===== src/rtl/mem_access_stage.sv =====
// Memory stage: EX/MEM register, data-memory req/ack access FSM with timeout,
// MEM/WB register and MEM-stage forwarding outputs.
module mem_access_stage #(
  parameter int unsigned TIMEOUT = 64
) (
  input  logic        clk,
  input  logic        rst_n,
  input  logic        ex_valid,
  input  logic [15:0] ex_alu_result,
  input  logic [15:0] ex_store_data,
  input  logic        ex_mem_read,
  input  logic        ex_mem_write,
  input  logic        ex_reg_write,
  input  logic [3:0]  ex_rd,
  input  logic        flush,
  output logic        stall_out,
  output logic        dmem_req,
  output logic        dmem_we,
  output logic [15:0] dmem_addr,
  output logic [15:0] dmem_wdata,
  input  logic        dmem_ack,
  input  logic [15:0] dmem_rdata,
  output logic        fwd_valid,
  output logic [3:0]  fwd_rd,
  output logic [15:0] fwd_data,
  output logic        load_pending,
  output logic        wb_valid,
  output logic        wb_reg_write,
  output logic [3:0]  wb_rd,
  output logic [15:0] wb_data,
  output logic        mem_err
);

  localparam int unsigned DW      = 16;
  localparam int unsigned RW      = 4;
  localparam int unsigned CNT_W   = (TIMEOUT > 1) ? $clog2(TIMEOUT) : 1;
  localparam int unsigned TO_LAST = (TIMEOUT == 0) ? 0 : TIMEOUT - 1;
  localparam bit          TO_EN   = (TIMEOUT != 0);

  typedef enum logic {
    IDLE   = 1'b0,
    ACCESS = 1'b1
  } state_t;

  state_t           state;
  logic             em_valid;
  logic [DW-1:0]    em_alu;
  logic             em_mem_read;
  logic             em_mem_write;
  logic             em_reg_write;
  logic [RW-1:0]    em_rd;
  logic [CNT_W-1:0] cnt;

  logic in_access;
  logic timeout_hit;
  logic capture;
  logic cap_valid;
  logic cap_mem;
  logic read_done;

  // Stall/capture decode; the ack or timeout cycle releases the pipeline
  always_comb begin
    in_access   = (state == ACCESS);
    timeout_hit = TO_EN & in_access & ~dmem_ack & (cnt == CNT_W'(TO_LAST));
    stall_out   = in_access & ~dmem_ack & ~timeout_hit;
    capture     = ~stall_out;
    cap_valid   = ex_valid & ~flush;
    cap_mem     = cap_valid & (ex_mem_read | ex_mem_write);
    // Read+write together is treated as a write, so no rdata is taken
    read_done   = in_access & dmem_ack & em_mem_read & ~em_mem_write;
  end

  assign fwd_rd   = em_rd;
  assign fwd_data = em_alu;

  // EX/MEM register and forwarding flags, held while an access is outstanding
  always_ff @(posedge clk or negedge rst_n) begin
    if (!rst_n) begin
      em_valid     <= 1'b0;
      em_alu       <= '0;
      em_mem_read  <= 1'b0;
      em_mem_write <= 1'b0;
      em_reg_write <= 1'b0;
      em_rd        <= '0;
      fwd_valid    <= 1'b0;
      load_pending <= 1'b0;
    end else if (capture) begin
      em_valid     <= cap_valid;
      em_alu       <= ex_alu_result;
      em_mem_read  <= ex_mem_read;
      em_mem_write <= ex_mem_write;
      em_reg_write <= ex_reg_write;
      em_rd        <= ex_rd;
      fwd_valid    <= cap_valid & ex_reg_write & ~ex_mem_read;
      load_pending <= cap_valid & ex_reg_write & ex_mem_read;
    end
  end

  // Access FSM with registered bus outputs and timeout counter
  always_ff @(posedge clk or negedge rst_n) begin
    if (!rst_n) begin
      state      <= IDLE;
      cnt        <= '0;
      dmem_req   <= 1'b0;
      dmem_we    <= 1'b0;
      dmem_addr  <= '0;
      dmem_wdata <= '0;
    end else if (capture) begin
      if (cap_mem) begin
        state      <= ACCESS;
        cnt        <= '0;
        dmem_req   <= 1'b1;
        dmem_we    <= ex_mem_write;
        dmem_addr  <= ex_alu_result;
        dmem_wdata <= ex_store_data;
      end else begin
        state    <= IDLE;
        dmem_req <= 1'b0;
        dmem_we  <= 1'b0;
      end
    end else begin
      cnt <= cnt + CNT_W'(1);
    end
  end

  // MEM/WB register and sticky timeout error
  always_ff @(posedge clk or negedge rst_n) begin
    if (!rst_n) begin
      wb_valid     <= 1'b0;
      wb_reg_write <= 1'b0;
      wb_rd        <= '0;
      wb_data      <= '0;
      mem_err      <= 1'b0;
    end else begin
      if (capture) begin
        wb_valid     <= em_valid;
        wb_reg_write <= em_valid & em_reg_write & ~timeout_hit;
        wb_rd        <= em_rd;
        wb_data      <= read_done ? dmem_rdata : em_alu;
      end
      if (timeout_hit) begin
        mem_err <= 1'b1;
      end
    end
  end

endmodule


===== config.mk =====
export PLATFORM = asap7
export DESIGN_NAME = mem_access_stage
export DESIGN_NICKNAME = d
export VERILOG_FILES = /design/src/rtl/mem_access_stage.sv
export SDC_FILE = /design/constraint.sdc
export NUM_CORES = 1
export LEC_CHECK = 0
export ABC_AREA = 1
export BUFFER_PORTS_ARGS = -buffer_cell BUFx4_ASAP7_75t_R
export CORE_UTILIZATION = 35
export CORNER = TC
export CTS_CLUSTER_SIZE = 12
export DETAILED_ROUTE_END_ITERATION = 10
export GPL_ROUTABILITY_DRIVEN = 1
export PLACE_DENSITY = 0.56
export SETUP_SLACK_MARGIN = 40.0
export SLEW_MARGIN = 15
export SYNTH_ARGS = -nofsm -noshare
export SYNTH_HDL_FRONTEND = slang
export SYNTH_SLANG_ARGS = --single-unit

===== constraint.sdc =====
# times in ps, capacitances in fF
create_clock -name clk -period 590 [get_ports clk]
set_clock_uncertainty 5 [all_clocks]
set_input_delay 29.5 -clock clk [delete_from_list [all_inputs] [get_ports clk]]
set_output_delay 29.5 -clock clk [all_outputs]
set_load 0.5 [all_outputs]

===== asap7_excerpts/config.mk =====
# Excerpt of asap7/config.mk
# The design's config.mk overrides what is set with ?=.
export DONT_USE_CELLS          = *x1p*_ASAP7* *xp*_ASAP7*
export DONT_USE_CELLS          += SDF* ICG*
export IO_PLACER_H             ?= M4
export IO_PLACER_V             ?= M5
export MIN_ROUTING_LAYER       ?= M2
export MIN_CLK_ROUTING_LAYER   ?= M4
export MAX_ROUTING_LAYER       ?= M7

===== asap7_excerpts/tech.lef =====
# Excerpt of asap7/lef/asap7_tech_1x_201209.lef
LAYER M1
  TYPE ROUTING ;
  DIRECTION VERTICAL ;
  PITCH 0.036 ;
  WIDTH 0.018 ;
END M1
LAYER M2
  TYPE ROUTING ;
  DIRECTION HORIZONTAL ;
  WIDTH 0.018 ;
  PITCH 0.045 0.036 ;
END M2
LAYER M3
  TYPE ROUTING ;
  DIRECTION VERTICAL ;
  PITCH 0.036 ;
  WIDTH 0.018 ;
END M3
LAYER M4
  TYPE ROUTING ;
  DIRECTION HORIZONTAL ;
  PITCH 0.048 ;
  WIDTH 0.024 ;
END M4
LAYER M5
  TYPE ROUTING ;
  DIRECTION VERTICAL ;
  PITCH 0.048 ;
  WIDTH 0.024 ;
END M5
LAYER M6
  TYPE ROUTING ;
  DIRECTION HORIZONTAL ;
  PITCH 0.064 ;
  WIDTH 0.032 ;
END M6
LAYER M7
  TYPE ROUTING ;
  DIRECTION VERTICAL ;
  PITCH 0.064 ;
  WIDTH 0.032 ;
  TYPE ROUTING ;
  DIRECTION VERTICAL ;
END M7
# Excerpt of asap7/lef/asap7sc7p5t_28_R_1x_220121a.lef
SITE asap7sc7p5t
  CLASS CORE ;
  SIZE 0.054 BY 0.270 ;
END asap7sc7p5t

===== asap7_excerpts/setRC.tcl =====
# Excerpt of asap7/setRC.tcl
# Resistance in kohm and capacitance in fF, per um of wire. Final timing uses extracted values instead.
set_layer_rc -layer M2 -resistance 4.62311E-02 -capacitance 1.84542E-01
set_layer_rc -layer M3 -resistance 3.63251E-02 -capacitance 1.53955E-01
set_layer_rc -layer M4 -resistance 2.03083E-02 -capacitance 1.89434E-01
set_layer_rc -layer M5 -resistance 1.93005E-02 -capacitance 1.71593E-01
set_layer_rc -layer M6 -resistance 1.18619E-02 -capacitance 1.76146E-01
set_layer_rc -layer M7 -resistance 1.25311E-02 -capacitance 1.47030E-01
set_wire_rc -signal -resistance 3.23151E-02 -capacitance 1.73323E-01
set_wire_rc -clock -resistance 5.13971E-02 -capacitance 1.44549E-01

===== asap7_excerpts/cells.lib =====
/* An excerpt, not the whole library; the values are those that the flow read. Cells: for some kinds
   of gate, the type with the most instances after synthesis (run 1). It also covers part of the
   worst setup path after layout (run 1). Delay tables are given for some arcs of that path, cut to
   the rows and columns near its slews and loads. All files have the units and conditions of the
   first. Everything else is left out. */
/* asap7/lib/NLDM/asap7sc7p5t_AO_RVT_TT_nldm_211120.lib.gz */
library (asap7sc7p5t_AO_RVT_TT_nldm_211120) {
  delay_model : table_lookup;
  capacitive_load_unit (1,ff);
  leakage_power_unit : "1pW";
  time_unit : "1ps";
  voltage_unit : "1V";
  nom_temperature : 25;
  nom_voltage : 0.7;
  operating_conditions (PVT_0P7V_25C) {
    process : 1;
    temperature : 25;
    voltage : 0.7;
  }
  lu_table_template (delay_template_7x7_x1) {
    variable_1 : input_net_transition;
    variable_2 : total_output_net_capacitance;
  }
  cell (AOI21x1_ASAP7_75t_R) {
    area : 0.11664;
    pin (Y) {
      direction : output;
      function : "(!A1 * !B) + (!A2 * !B)";
      max_capacitance : 23.04;
      timing () {
        related_pin : "A2";
        timing_sense : negative_unate;
        timing_type : combinational;
        cell_rise (delay_template_7x7_x1) {
          index_1 ("10, 20, 40");
          index_2 ("2.88, 5.76");
          values ( \
            "20.0967, 31.2791", \
            "22.8172, 33.9947", \
            "27.8388, 39.3208" \
          );
        }
      }
    }
    pin (A1) {
      direction : input;
      capacitance : 1.11252;
    }
    pin (A2) {
      direction : input;
      capacitance : 0.963289;
    }
    pin (B) {
      direction : input;
      capacitance : 1.13437;
    }
  }
}
/* asap7/lib/NLDM/asap7sc7p5t_INVBUF_RVT_TT_nldm_220122.lib.gz */
library (asap7sc7p5t_INVBUF_RVT_TT_nldm_211120) {
  lu_table_template (delay_template_7x7_x1) {
    variable_1 : input_net_transition;
    variable_2 : total_output_net_capacitance;
  }
  cell (BUFx3_ASAP7_75t_R) {
    area : 0.08748;
    pin (Y) {
      direction : output;
      function : "A";
      max_capacitance : 92.16;
      timing () {
        related_pin : "A";
        timing_sense : positive_unate;
        timing_type : combinational;
        cell_rise (delay_template_7x7_x1) {
          index_1 ("20, 40, 80, 160");
          index_2 ("46.08, 92.16");
          values ( \
            "80.6707, 141.619", \
            "85.9752, 146.954", \
            "93.3083, 154.336", \
            "103.187, 164.469" \
          );
        }
      }
    }
    pin (A) {
      direction : input;
      capacitance : 0.62959;
    }
  }
}
/* asap7/lib/NLDM/asap7sc7p5t_OA_RVT_TT_nldm_211120.lib.gz */
library (asap7sc7p5t_OA_RVT_TT_nldm_211120) {
  cell (OAI21x1_ASAP7_75t_R) {
    area : 0.11664;
    leakage_power () {
      value : 140.085;
    }
    pin (Y) {
      direction : output;
      function : "(!A1 * !A2) + (!B)";
      max_capacitance : 46.08;
    }
    pin (A1) {
      direction : input;
      capacitance : 1.1124;
    }
    pin (A2) {
      direction : input;
      capacitance : 0.952497;
    }
    pin (B) {
      direction : input;
      capacitance : 1.25069;
    }
  }
}
/* asap7/lib/NLDM/asap7sc7p5t_SEQ_RVT_TT_nldm_220123.lib */
library (asap7sc7p5t_SEQ_RVT_TT_nldm_220123) {
  lu_table_template (delay_template_7x7) {
    variable_1 : input_net_transition;
    variable_2 : total_output_net_capacitance;
  }
  cell (DFFASRHQNx1_ASAP7_75t_R) {
    area : 0.37908;
    leakage_power () {
      value : 288.555;
    }
    pin (QN) {
      direction : output;
      function : "IQN";
      max_capacitance : 46.08;
      timing () {
        related_pin : "CLK";
        timing_sense : non_unate;
        timing_type : rising_edge;
        cell_rise (delay_template_7x7) {
          index_1 ("20, 40, 80");
          index_2 ("1.44, 2.88, 5.76, 11.52");
          values ( \
            "61.5683, 70.0939, 84.197, 108.496", \
            "67.1315, 75.668, 89.7751, 114.05", \
            "75.034, 83.5705, 97.6775, 121.97" \
          );
        }
      }
    }
    pin (CLK) {
      direction : input;
      capacitance : 0.462899;
    }
    pin (D) {
      direction : input;
      capacitance : 0.561679;
    }
    pin (RESETN) {
      direction : input;
      capacitance : 0.73979;
    }
    pin (SETN) {
      direction : input;
      capacitance : 1.07945;
    }
    ff (IQN,IQNN) {
      clear : "!SETN";
      clocked_on : "CLK";
      next_state : "!D";
      preset : "!RESETN";
    }
  }
}
/* asap7/lib/NLDM/asap7sc7p5t_SIMPLE_RVT_TT_nldm_211120.lib.gz */
library (asap7sc7p5t_SIMPLE_RVT_TT_nldm_211120) {
  lu_table_template (delay_template_7x7_x1) {
    variable_1 : input_net_transition;
    variable_2 : total_output_net_capacitance;
  }
  cell (AND2x2_ASAP7_75t_R) {
    area : 0.08748;
    pin (Y) {
      direction : output;
      function : "(A * B)";
      max_capacitance : 92.16;
      timing () {
        related_pin : "A";
        timing_sense : positive_unate;
        timing_type : combinational;
        cell_fall (delay_template_7x7_x1) {
          index_1 ("10, 20, 40");
          index_2 ("1.44, 2.88, 5.76");
          values ( \
            "21.725, 24.9537, 30.1952", \
            "25.4196, 28.5315, 33.8085", \
            "32.0602, 35.2617, 40.5906" \
          );
        }
      }
    }
    pin (A) {
      direction : input;
      capacitance : 0.483326;
    }
    pin (B) {
      direction : input;
      capacitance : 0.526322;
    }
  }
  cell (NAND2x1_ASAP7_75t_R) {
    area : 0.08748;
    leakage_power () {
      value : 91.2355;
    }
    pin (Y) {
      direction : output;
      function : "(!A) + (!B)";
      max_capacitance : 46.08;
      timing () {
        related_pin : "B";
        timing_sense : negative_unate;
        timing_type : combinational;
        cell_fall (delay_template_7x7_x1) {
          index_1 ("160, 320");
          index_2 ("0.72, 1.44");
          values ( \
            "19.2702, 26.6206", \
            "21.6028, 31.7518" \
          );
        }
      }
    }
    pin (A) {
      direction : input;
      capacitance : 0.990183;
    }
    pin (B) {
      direction : input;
      capacitance : 0.990331;
    }
  }
  cell (NOR2x2_ASAP7_75t_R) {
    area : 0.1458;
    pin (Y) {
      direction : output;
      function : "(!A * !B)";
      max_capacitance : 92.16;
      timing () {
        related_pin : "A";
        timing_sense : negative_unate;
        timing_type : combinational;
        cell_fall (delay_template_7x7_x1) {
          index_1 ("40, 80, 160");
          index_2 ("2.88, 5.76");
          values ( \
            "21.9103, 27.9938", \
            "29.2631, 37.7358", \
            "39.7277, 51.1371" \
          );
        }
      }
    }
    pin (A) {
      direction : input;
      capacitance : 1.93079;
    }
    pin (B) {
      direction : input;
      capacitance : 2.05083;
    }
  }
}

# The excerpt's cells in the synthesized netlist (run 1)
# cell count total_area_um2
set synth_cell_usage {}
lappend synth_cell_usage {NAND2x1 101 8.835}
lappend synth_cell_usage {DFFASRHQNx1 89 33.738}
lappend synth_cell_usage {OAI21x1 87 10.148}
lappend synth_cell_usage {BUFx3 14 1.225}
lappend synth_cell_usage {AOI21x1 5 0.583}
lappend synth_cell_usage {AND2x2 2 0.175}
lappend synth_cell_usage {NOR2x2 1 0.146}
lappend synth_cell_usage {{other types (15)} 184 15.222}
lappend synth_cell_usage {{all cells} 483 70.071}

# Slew, load and delay along the final worst setup path (run 1)
# Extracted parasitics: loads include the wires, and delays are computed at the effective capacitance, not at the whole load.
dict set report layout_launch {
  kind {reg2reg}
  launch_clk_at_ps 63.8
}
# cell pins edges wire_delay_in_ps in_slew_ps fanout load_cap_fF arc_delay_ps t_out_ps
set layout_arcs {}
lappend layout_arcs {DFFASRHQNx1 {CLK -> QN} {rise -> rise} 0.0 26.2 4 5.23 82.9 146.7}
lappend layout_arcs {NOR2x2 {A -> Y} {rise -> fall} 0.9 61.2 5 5.42 32.1 179.7}
lappend layout_arcs {AND2x2 {A -> Y} {fall -> fall} 0.5 35.0 2 1.82 31.2 211.4}
lappend layout_arcs {AOI21x1 {A2 -> Y} {fall -> rise} 0.1 11.9 5 4.57 27.1 238.6}
lappend layout_arcs {BUFx3 {A -> Y} {rise -> rise} 0.1 50.0 50 58.71 87.9 326.5}
lappend layout_arcs {NAND2x1 {B -> Y} {rise -> fall} 32.2 217.8 1 1.08 24.3 383.0}
lappend layout_arcs {NAND2x1 {A -> Y} {fall -> rise} 0.1 38.9 1 0.66 20.7 403.8}
dict set report layout_capture {
  arrival_ps 403.8
  t_required_ps 630.2
  setup_slack_ps 226.4
}

==> results.txt, run 1 <==
The post-synthesis cell type count is 22. The critical path required time came out at 630 ps. DFFASRHQNx1_ASAP7_75t_R takes more of the synthesized area than any other cell. The most heavily used metal layer in global routing is M2. Global routing used 2.36% of the available M4 tracks. The first global-routing pass estimated 2.51 mm of wire. The kind of capture point of the worst setup path is a register. The routed length on M2 came out at 606 um. The signal on the critical path passes through NOR2x2, AND2x2, AOI21x1, BUFx3, NAND2x1, NAND2x1.

The share of the synthesized netlist area taken by xor and xnor gates came out at 0.229%. The final reports fail on negative hold slack. The number of nets in the final layout came out at 825.

The largest family of logic cells by synthesized area is simple AND/OR/NAND/NOR gates. Clock latency on the worst-skew pair, taken at its later pin, is 64 ps. The register-to-register setup slack came out at 226 ps. The synthesized netlist occupies a cell area of 70.1 um2. Of the available clock period, the critical path in the final layout requires 61.6%. Clock-pin slew was measured on the worst setup and hold paths at 27 ps. Setup repair after global routing left no endpoint under its margin.

The final-layout worst hold slack is -0.923 ps. The floorplan die height is 16.1 um. VDD sags by at most 1230 uV.

The area of the core is 198 um2. The final HPWL from detailed placement came out at 1.09 mm. Setup violations remaining at the end of the flow were counted as 0. On the critical path the largest part of the delay comes from simple AND/OR/NAND/NOR gates.

The largest stage delay on the critical path came out at 88 ps. The clock tree buffer depth is 2. Ranked by total cell area, the synthesized netlist is headed by DFFASRHQNx1_ASAP7_75t_R, OAI21x1_ASAP7_75t_R, NAND2x1_ASAP7_75t_R, NAND3x1_ASAP7_75t_R, INVx1_ASAP7_75t_R.

The level count of the clock H-tree came out at 3. The worst register-to-register path ends at wb_data[14]$_DFFE_PN0N_. Clock tree synthesis inserted a total of 9 buffers. The detailed-route wire length per cell is 1.75 um. The clock root buffer master is BUFx4_ASAP7_75t_R. The type of element launching the critical path is a register. The die covers 261 um2. The library cell used most frequently in the layout, excluding fill and tap cells, is BUFx4_ASAP7_75t_R. The number of fill cells came out at 1094.

The relative max-transition margin is 21.1%. The number of register bits inferred by synthesis came out at 89. The initial detailed-routing violation count came out at 138. The number of antenna-violating nets in the routed design came out at 0. The flow ran to the end, but the final reports show violations.

The top cell type's share of synthesized area came out at 48.1%. The count of unresolved DRC violations after routing came out at 0. The routed wire length is 1.53 mm. The number of global-route vias before repair came to 5121. The synthesized-area fraction occupied by ao, oa, aoi and oai cells came out at 18.1%. The worst hold path class is in -> async. The combined buffer and inverter count along the critical path came out at 1. For this run, the total global-route usage over all layers was measured as 7.41%. The largest individual stage delay along the critical path comes from the cell BUFx3_ASAP7_75t_R.

The total congestion overflow came out at 0. Across all layers, the routed design uses 5163 vias. The max-slew violation total from the final report was 0. The worst endpoint data arrival time came out at 404 ps. In the routed layout, each cell is associated on average with a via count of 5.91. The M4 wire length came out at 98 um. The slew at the pin with the worst max-slew slack came out at 252 ps. The number of sinks handled by clock tree synthesis came out at 89. The setup path with the least slack is of type reg -> reg. The largest driver fanout on the critical path came out at 50.

From synthesis to final layout, the design area changed by 36.5%. Detailed routing placed a total of 753 um of wire on M3. The core occupancy in the finished layout came out at 48.3%.

The initial cell density of the core came out at 35.4%. The number of synthesis warnings came out at 1. The die is 16.1 um wide. After Yosys synthesis, and, or, nand and nor cells account for 24.0% of the synthesized area. The M3 track demand over resource in global routing came out at 14.8%. In the layout the commonest cells are BUFx4_ASAP7_75t_R, NAND2x1_ASAP7_75t_R, DFFASRHQNx1_ASAP7_75t_R, TIEHIx1_ASAP7_75t_R, OAI21x1_ASAP7_75t_R. The post-synthesis share of cell area spent on full adders, half adders and majority gates is 0%. Synthesis handed over a netlist of 483 instances.

The total power per unit cell area is 4650 nW/um2. Across the run, the number of max-cap violations was 0. The cell row count came out at 52. Averaged over all synthesized cells, the footprint is 0.145 um2. The number of primary I/O pins is 140. The depth of the most critical reg-to-reg path came out at 6. The static leakage power is 0.0636 uW. TritonCTS built the clock tree. The maximum number of pins on one net before global-route repair came out at 90. The final weighted congestion in routability-driven placement came out at 0.538.

Setup total negative slack on the finished layout was measured at 0 ps. The M2 usage came out at 16.8%. Buffers inserted to repair hold after CTS numbered 58. In this run the critical register-to-register path is launched from cnt[0]$_DFFE_PN0P_.

The number of cells upsized or downsized after cts is 0. The quantity of I/O buffers inserted on ports came out at 139. 0 antenna diodes ended up in the layout. The share of synthesized area occupied by flip-flops and latches is 48.1%. The most numerous cell type found on the critical path is NAND2x1_ASAP7_75t_R. The number of hold violations in the final report was 1. The minimum clock period after layout came out at 364 ps. Based on the critical path, the design can be clocked at up to 2750 MHz.

In this run the post-CTS setup repair buffer count came out at 0. For this run, the detailed router's first-pass iteration total came to 3. In the final layout, the share of cells above drive strength 1 is 32.8%.
==> worst max path at each step <==
stage | start | endpoint | slack (ps) | cells past startpoint
floorplan | cnt[0]$_DFFE_PN0P_ | wb_data[10]$_DFFE_PN0N_ | 332 | 7
global placement | cnt[0]$_DFFE_PN0P_ | wb_data[8]$_DFFE_PN0N_ | 237 | 6
detailed placement | cnt[0]$_DFFE_PN0P_ | wb_data[11]$_DFFE_PN0N_ | 236 | 6
CTS | cnt[0]$_DFFE_PN0P_ | wb_data[11]$_DFFE_PN0N_ | 236 | 6
global route | in_access$_DFFE_PN0N_ | wb_data[14]$_DFFE_PN0N_ | 218 | 6
finish | cnt[0]$_DFFE_PN0P_ | wb_data[14]$_DFFE_PN0N_ | 226 | 6
==> worst register-to-register path: stages (launching register included) <==
cell	delay, ps
DFFASRHQNx1_ASAP7_75t_R	83
NOR2x2_ASAP7_75t_R	33
AND2x2_ASAP7_75t_R	32
AOI21x1_ASAP7_75t_R	27
BUFx3_ASAP7_75t_R	88
NAND2x1_ASAP7_75t_R	56
NAND2x1_ASAP7_75t_R	21
==> logic make-up (layout without fill, tap and decap cells) <==
logic type      after synthesis  after routing
compound gates              111            111
buf+inv                     117            315
other cells                   1             89
flops                        89             89
xor+xnor                      1              1
simple gates                164            164
==> per-stage QoR <==
step / instances / instance area [um2] / total power (uW) / hold WS (ps) / worst slack [ps]
floorplan: 571 / 73.9 / 269 / 3.34 / 332
global placement: 788 / 88.8 / 331 / 51.2 / 237
detailed placement: 788 / 88.8 / 332 / 51.5 / 236
CTS: 861 / 94.8 / 448 / 0.0633 / 236
global route: 873 / 95.6 / 464 / 0.0610 / 218
finish: 873 / 95.6 / 445 / -0.923 / 226
==> cell type report <==
type                            instances  area (um2)  share of cell area, %
Tie cell                               89        3.89                   4.07
Clock buffer                           12        1.50                   1.57
Timing Repair Buffer                  213        19.7                   20.6
Tap cell                              104        3.03                   3.17
Sequential cell                        89        33.7                   35.3
Clock inverter                          3       0.262                  0.274
Inverter                               87        3.83                   4.01
Multi-Input combinational cell        276        29.7                   31.0
==> power by group <==
part / switching, uW / leakage (uW) / internal, uW
registers: 11.6 / 0.0153 / 171
logic: 76.4 / 0.0462 / 74.5
clock network: 61.0 / 0.00223 / 49.9
==> synth_stat cells <==
library cell,instances
BUFx4f_ASAP7_75t_R,5
AND3x1_ASAP7_75t_R,16
DFFASRHQNx1_ASAP7_75t_R,89
OA21x2_ASAP7_75t_R,18
XOR2x2_ASAP7_75t_R,1
BUFx2_ASAP7_75t_R,8
BUFx6f_ASAP7_75t_R,2
AOI21x1_ASAP7_75t_R,5
NAND2x2_ASAP7_75t_R,1
BUFx4_ASAP7_75t_R,1
NOR2x1_ASAP7_75t_R,8
NOR2x2_ASAP7_75t_R,1
INVx1_ASAP7_75t_R,86
OR3x1_ASAP7_75t_R,3
AND2x2_ASAP7_75t_R,2
NAND3x1_ASAP7_75t_R,32
INVx3_ASAP7_75t_R,1
BUFx3_ASAP7_75t_R,14
TIEHIx1_ASAP7_75t_R,1
NAND2x1_ASAP7_75t_R,101
OAI21x1_ASAP7_75t_R,87
AOI22x1_ASAP7_75t_R,1
==> sequential cells by signal, indices dropped and copies added, names as in the netlist, 4 cells and up <==
register / flops
dmem_addr: 16
wb_data: 16
cnt: 6
fwd_rd: 4
dmem_wdata: 16
wb_rd: 4
fwd_data: 16
==> routing by layer <==
layer	vias up	share of wire [%]
M3	237	49
M4	94	6.4
M1	1971	-
M7	-	0
M2	2861	40
M5	0	4.7
M6	0	0
No activity file was read; power rests on OpenSTA's default activity.
==> inputs of run 2 (changes only) <==
==> constraint.sdc (replaced) <==
# times in ps, capacitances in fF
create_clock -name clk -period 343 [get_ports clk]
set_clock_uncertainty 5 [all_clocks]
set_input_delay 17.15 -clock clk [delete_from_list [all_inputs] [get_ports clk]]
set_output_delay 17.15 -clock clk [all_outputs]
set_load 0.5 [all_outputs]
==> results.txt, run 2 (synthesis results as in run 1) <==
The number of antenna-violating nets in the routed design is 0 (unchanged). The total clock buffers created by CTS is 9 (unchanged). The number of hold violations in the final report was 0 (was 1). Status: finished clean (was finished, violations left). The cell row count is 52 (unchanged).

The worst flop-to-flop path startpoint is cnt[4]$_DFFE_PN0P_ (was cnt[0]$_DFFE_PN0P_). The register-to-register setup slack came out at 52 ps (was 226 ps). The worst endpoint data arrival time came out at 333 ps (was 404 ps). The worst hold path begins at dmem_rdata[5].

The wire length of the first global-routing pass came out at 2.57 mm (was 2.51 mm). The first-pass iteration count of the detailed router is 3 (unchanged). The fmax came out at 3440 MHz (was 2750 MHz). The number of endpoints failing setup at the final stage is 0 (unchanged). The initial cell density of the core came out at 35.4% (unchanged). The count of unresolved DRC violations after routing came out at 0 (unchanged). The largest driver fanout on the critical path was 66 (was 50). The floorplan die height came out at 16.1 um (unchanged).

The clock root buffer master is BUFx4_ASAP7_75t_R (unchanged). The clock share of power is 23.1% (was 24.9%). Counting instances, the worst hold path has a depth of 5. The number of nets in the final layout came out at 865 (was 825). The clock-pin slew on the worst setup and hold paths came to 30 ps (was 27 ps). The number of non-filler instances in the completed layout came out at 914 (was 873). The worst vdd rail ir drop is 2240 uV (was 1230 uV). The share of total power consumed by net switching was 35.6% (was 33.5%). The routed length on M2 came out at 604 um (was 606 um). The type of element launching the critical path is a register (unchanged). The detailed-routed wire length on M3 came out at 843 um (was 753 um). The combinational power share came out at 35.6% (was 33.9%). The max-cap violation count is 0 (unchanged). The final weighted congestion in routability-driven placement came to 0.546 (was 0.538).

The switching power is 271 uW (was 149 uW). The number of global-route vias before repair came out at 5256 (was 5121). The relative max-transition margin is 24.9% (was 21.1%). The die span in x is 16.1 um (unchanged). The category of the most critical setup path is reg -> reg (unchanged).

The final worst slack is 52.4 ps (was 226 ps). The fraction of final layout cells with drive strength greater than 1 was 36.2% (was 32.8%). The critical path required time was 385 ps (was 630 ps). The initial detailed-routing violation count is 126 (was 138). The area of the die is 261 um2 (unchanged). The detailed-route wire length per cell is 1.75 um (about the same).

The final HPWL from detailed placement came to 1.15 mm (was 1.09 mm). The number of instances in the placed design is 792 (was 788). The global-route usage over all layers was 7.63% (was 7.41%). The sum of negative setup slack came to 0 ps (unchanged).

The clock latency of the later-clocked register in the worst-skew pair is 66 ps (was 64 ps). The number of vias after detailed routing is 5266 (was 5163). The share of the clock period used by the worst path came out at 84.7% (was 61.6%).

The slew at the pin with the worst max-slew slack came out at 240 ps (was 252 ps). The minimum clock period after layout was 291 ps (was 364 ps). The number of sinks handled by clock tree synthesis is 89 (unchanged). The summed area of non-filler cells in the final layout is 99.1 um2 (was 95.6 um2). The routed wire length is 1.60 mm (was 1.53 mm).

The worst slack at placement was 47.4 ps (was 236 ps). The M4 wire length came to 89 um (was 98 um). The most common library cell in the layout ignoring fill and taps is BUFx4_ASAP7_75t_R (unchanged). The total internal power is 490 uW (was 296 uW).

The via density per instance is 5.76 (was 5.91). The clock tree buffer depth is 2 (unchanged). The maximum number of pins on one net before global-route repair is 90 (unchanged). The worst hold path class is in -> reg (was in -> async).

The register share of total power is 41.2% (was 41.1%). Most frequent cells in the layout: BUFx4_ASAP7_75t_R, BUFx2_ASAP7_75t_R, NAND2x1_ASAP7_75t_R (was BUFx4_ASAP7_75t_R, NAND2x1_ASAP7_75t_R, DFFASRHQNx1_ASAP7_75t_R, TIEHIx1_ASAP7_75t_R, OAI21x1_ASAP7_75t_R). The depth of the most critical reg-to-reg path came to 6 (unchanged). The total congestion overflow came out at 0 (unchanged). The cell area reported after detailed placement is 89.6 um2 (was 88.8 um2). RSZ-0062 raised after global routing: no (unchanged).

The antenna diode instance count is 0 (unchanged). The number of fill cells came out at 1061 (was 1094). The layout overhead on the synthesized area came out at 41.5% (was 36.5%).

The total power per unit cell area was 7680 nW/um2 (was 4650 nW/um2). The level count of the clock H-tree is 3 (unchanged). The path with the worst hold slack has its endpoint at wb_data[5]$_DFFE_PN0N_. The static leakage power is 0.0678 uW (was 0.0636 uW). The area of the core came out at 198 um2 (unchanged). The number of primary I/O pins is 140 (unchanged). The quantity of I/O buffers inserted on ports was 139 (unchanged). The core occupancy in the finished layout is 50.1% (was 48.3%). The max-slew violation total from the final report came to 0 (unchanged). The kind of capture point of the worst setup path is a register (unchanged). The end of the worst register-to-register path is wb_data[14]$_DFFE_PN0N_ (unchanged). The TritonCTS clock tree was built (unchanged).
[run 2: cell type report]
type | count | area [um2] | area share (%)
tie | 89 | 3.89 | 3.93
inverter | 87 | 3.83 | 3.87
clock inverter | 7 | 0.875 | 0.882
tap | 104 | 3.03 | 3.06
multi-input combinational | 276 | 29.7 | 29.9
timing repair buffer | 253 | 23.2 | 23.4
sequential | 89 | 33.7 | 34.0
clock buffer | 9 | 0.919 | 0.926
[run 2: layer usage]
metal  GRT usage (%)  share of wire (%)
M7                 0                  0
M6                 0                  0
M5              2.17                3.9
M4              2.12                5.6
M3              16.5                 53
M2              16.3                 38
[run 2: power groups by stage]
stage | registers [uW] | clock network (uW) | logic, uW
final | 314 | 176 | 271
after global routing | 316 | 190 | 287
after CTS | 315 | 181 | 272
after detailed placement | 322 | 0 | 252
after global placement | 322 | 0 | 251
after floorplan | 320 | 0 | 143
[run 2: what timing repair did]
| action | CTS | global route |
|---|---|---|
| endpoints found under the hold margin | 157 | 8 |
| resized for setup | 0 | 1 |
| endpoints found under the setup margin | 1 | 4 |
| hold buffers | 99 | 5 |
| setup buffers | 1 | 1 |
[run 2: stage by stage]
step	hold slack (ps)	total power, uW
after floorplan	-9.01	463
after global placement	45.0	573
after detailed placement	45.4	575
after CTS	0.380	767
after global routing	0.0224	794
final	3.32	762
[run 2: worst max-delay path by stage]
stage,start,end,slack [ps],cells past startpoint
global placement,cnt[0]$_DFFE_PN0P_,in_access$_DFFE_PN0N_,51,5
global route,in_access$_DFFE_PN0N_,dmem_addr[9]$_DFFE_PN0P_,40,7
floorplan,cnt[0]$_DFFE_PN0P_,wb_data[10]$_DFFE_PN0N_,85,7
CTS,cnt[0]$_DFFE_PN0P_,cnt[4]$_DFFE_PN0P_,52,6
detailed placement,cnt[0]$_DFFE_PN0P_,in_access$_DFFE_PN0N_,47,5
finish,cnt[4]$_DFFE_PN0P_,wb_data[14]$_DFFE_PN0N_,52,6
[run 2: worst max-delay path: stages (launching register included)]
cell                     delay (ps)
DFFASRHQNx1_ASAP7_75t_R          88
NOR2x1_ASAP7_75t_R               26
INVx1_ASAP7_75t_R                14
OAI21x1_ASAP7_75t_R              26
BUFx24_ASAP7_75t_R               43
OAI21x1_ASAP7_75t_R              26
NAND2x1_ASAP7_75t_R              15
==> inputs of run 3 (changes only) <==
==> constraint.sdc (replaced) <==
# times in ps, capacitances in fF
create_clock -name clk -period 300 [get_ports clk]
set_clock_uncertainty 5 [all_clocks]
set_input_delay 15 -clock clk [delete_from_list [all_inputs] [get_ports clk]]
set_output_delay 15 -clock clk [all_outputs]
set_load 0.5 [all_outputs]
==> results.txt, run 3 (synthesis results as in run 1) <==
Status: finished clean (unchanged). The fmax is 3770 MHz (was 3440 MHz). The type of element launching the critical path is a register (unchanged). The cell row count is 52 (unchanged). The antenna diode instance count came to 0 (unchanged). The cell seen most often among critical-path stages was BUFx6f_ASAP7_75t_R (was OAI21x1_ASAP7_75t_R). The clock-pin slew on the worst setup and hold paths came out at 25 ps (was 30 ps). RSZ-0062 raised after global routing: yes (was no).

The overall power consumption was 955 uW (was 762 uW). The number of hold violations in the final report came out at 0 (unchanged). The total power per unit cell area is 8750 nW/um2 (was 7680 nW/um2). The clock share of power is 25.1% (was 23.1%).

The number of endpoints failing setup at the final stage is 0 (unchanged). The first-pass iteration count of the detailed router came to 4 (was 3). The sum of negative setup slack is 0 ps (unchanged).

The max-cap violation count came out at 0 (unchanged). The cell area reported after detailed placement came out at 90.2 um2 (was 89.6 um2). The detailed-route wire length per cell is 1.80 um (was 1.75 um). The initial detailed-routing violation count was 62 (was 126). The total congestion overflow is 0 (unchanged). The clock root buffer master was BUFx4_ASAP7_75t_R (unchanged). The max-slew violation total from the final report is 0 (unchanged). The most common library cell in the layout ignoring fill and taps was BUFx4_ASAP7_75t_R (unchanged). The number of vias after detailed routing is 5616 (was 5266). The minimum clock period after layout is 265 ps (was 291 ps). The level count of the clock H-tree is 3 (unchanged). The layout overhead on the synthesized area was 55.7% (was 41.5%).

The number of global-route vias before repair is 5532 (was 5256). The summed area of non-filler cells in the final layout is 109 um2 (was 99.1 um2). The number of primary I/O pins is 140 (unchanged).

The switching power came out at 312 uW (was 271 uW). The share of the clock period used by the worst path is 88.4% (was 84.7%). The number of non-filler instances in the completed layout is 961 (was 914). The floorplan die height is 16.1 um (unchanged). The TritonCTS clock tree is built (unchanged).

The worst hold path class is in -> reg (unchanged). The largest stage delay on the critical path is 69 ps (was 88 ps). The number of antenna-violating nets in the routed design came out at 0 (unchanged). The number of instances in the placed design is 800 (was 792). The final HPWL from detailed placement is 1.17 mm (was 1.15 mm).

The total clock buffers created by CTS came out at 9 (unchanged). Most frequent cells in the layout: BUFx4_ASAP7_75t_R, BUFx2_ASAP7_75t_R, NAND2x1_ASAP7_75t_R (unchanged). The via density per instance came out at 5.84 (was 5.76). The wire length of the first global-routing pass came to 2.75 mm (was 2.57 mm). The core occupancy in the finished layout is 55.1% (was 50.1%). The worst-path cell with the longest stage delay is DFFASRHQNx1_ASAP7_75t_R (unchanged). The critical path required time is 342 ps (was 385 ps). The clock tree buffer depth is 2 (unchanged).

The quantity of I/O buffers inserted on ports came to 139 (unchanged). The clock latency of the later-clocked register in the worst-skew pair came out at 65 ps (was 66 ps). The kind of capture point of the worst setup path is a register (unchanged). The initial cell density of the core came to 35.4% (unchanged). The number of sinks handled by clock tree synthesis came out at 89 (unchanged). The global-route usage over all layers came out at 8.19% (was 7.63%).

The fraction of final layout cells with drive strength greater than 1 came out at 42.9% (was 36.2%). The area of the die came out at 261 um2 (unchanged). The largest driver fanout on the critical path is 8 (was 66). The worst endpoint data arrival time came to 307 ps (was 333 ps). The share of total power consumed by net switching is 32.6% (was 35.6%).

Ordered list of cells on the worst path: NOR2x1, BUFx3, NAND2x2, OAI21x1, BUFx6f, BUFx6f, NAND3x1, NAND2x1 (was NOR2x1, INVx1, OAI21x1, BUFx24, OAI21x1, NAND2x1). The count of unresolved DRC violations after routing was 0 (unchanged). The slew at the pin with the worst max-slew slack came out at 234 ps (was 240 ps).

The area of the core is 198 um2 (unchanged). The final weighted congestion in routability-driven placement came out at 0.554 (was 0.546). The static leakage power is 0.0842 uW (was 0.0678 uW). The category of the most critical setup path was reg -> reg (unchanged). The worst vdd rail ir drop was 2920 uV (was 2240 uV). The number of nets in the final layout came out at 912 (was 865).

The total internal power is 643 uW (was 490 uW). The routed wire length came out at 1.73 mm (was 1.60 mm). The die span in x is 16.1 um (unchanged). The relative max-transition margin came out at 26.8% (was 24.9%). The maximum number of pins on one net before global-route repair is 90 (unchanged).

The register share of total power came out at 37.6% (was 41.2%). The combinational power share came to 37.3% (was 35.6%).
==> run 3: cell types whose count changed in the layout (fill, tap and decap cells not counted), sizes merged <==
cell     change
INV          -4
CKINVDC      -1
BUF         +52
==> run 3: worst paths after layout <==
check                               startpoint                         to  slack [ps]  cells past startpoint
setup / recovery            cnt[3]$_DFFE_PN0P_  dmem_addr[10]$_DFFE_PN0P_          35                      8
hold / removal                  dmem_rdata[13]    wb_data[13]$_DFFE_PN0N_           3                      5
setup reg to reg            cnt[3]$_DFFE_PN0P_  dmem_addr[10]$_DFFE_PN0P_          35                      8
hold reg to reg            mem_err$_DFFE_PN0P_        mem_err$_DFFE_PN0P_          49                      1
max in group asynchronous                rst_n       wb_rd[2]$_DFFE_PN0N_         217                      3
min in group asynchronous                rst_n  dmem_wdata[1]$_DFFE_PN0P_          12                      3
==> run 3: worst max-delay path: cells and delay by family (launching register included) <==
| kind | cells | cell delay, ps |
|---|---|---|
| AO/OA/AOI/OAI | 1 | 23 |
| buffers and inverters | 3 | 87 |
| flip-flops | 1 | 69 |
| AND/OR/NAND/NOR | 4 | 60 |
==> run 3: metal layers <==
layer	vias up	GRT usage [%]	wire length, um
M1	2126	-	-
M2	3098	18.2	658
M3	288	16.7	874
M4	104	1.91	105
M5	0	3.27	94
M6	0	0	0
M7	-	0	0
==> run 3: layout make-up <==
type,count,area (um2)
Inverter,87,3.86
Tap cell,104,3.03
Tie cell,89,3.89
Clock buffer,14,1.88
Timing Repair Buffer,300,29.7
Sequential cell,89,33.7
Clock inverter,2,0.175
Multi-Input combinational cell,276,32.8
Fill cell,1063,88.8
==> run 3: power groups by stage <==
stage / clock (uW) / sequential [uW] / combinational (uW)
2_1_floorplan: 0 / 366 / 164
3_3_place_gp: 0 / 368 / 290
3_5_place_dp: 0 / 368 / 292
4_1_cts: 245 / 359 / 337
5_1_grt: 256 / 362 / 376
6_report: 239 / 359 / 357
==> run 3: timing repair <==
item | 4_1_cts | 5_1_grt
endpoints found under the setup margin | 67 | 79
hold buffers | 111 | 5
setup buffers | 20 | 0
resized for setup | 37 | 48
cloned | 8 | 1
pin swaps | 5 | 32
hold endpoints to repair | 154 | 7
==> run 3: stage by stage <==
| step | hold slack [ps] | setup slack [ps] |
|---|---|---|
| after floorplan | -11.2 | 42.4 |
| after CTS | 0.253 | 32.4 |
| after global placement | 42.9 | 26.6 |
| final | 3.45 | 34.7 |
| after detailed placement | 43.3 | 19.1 |
| after global routing | 0.164 | 26.3 |
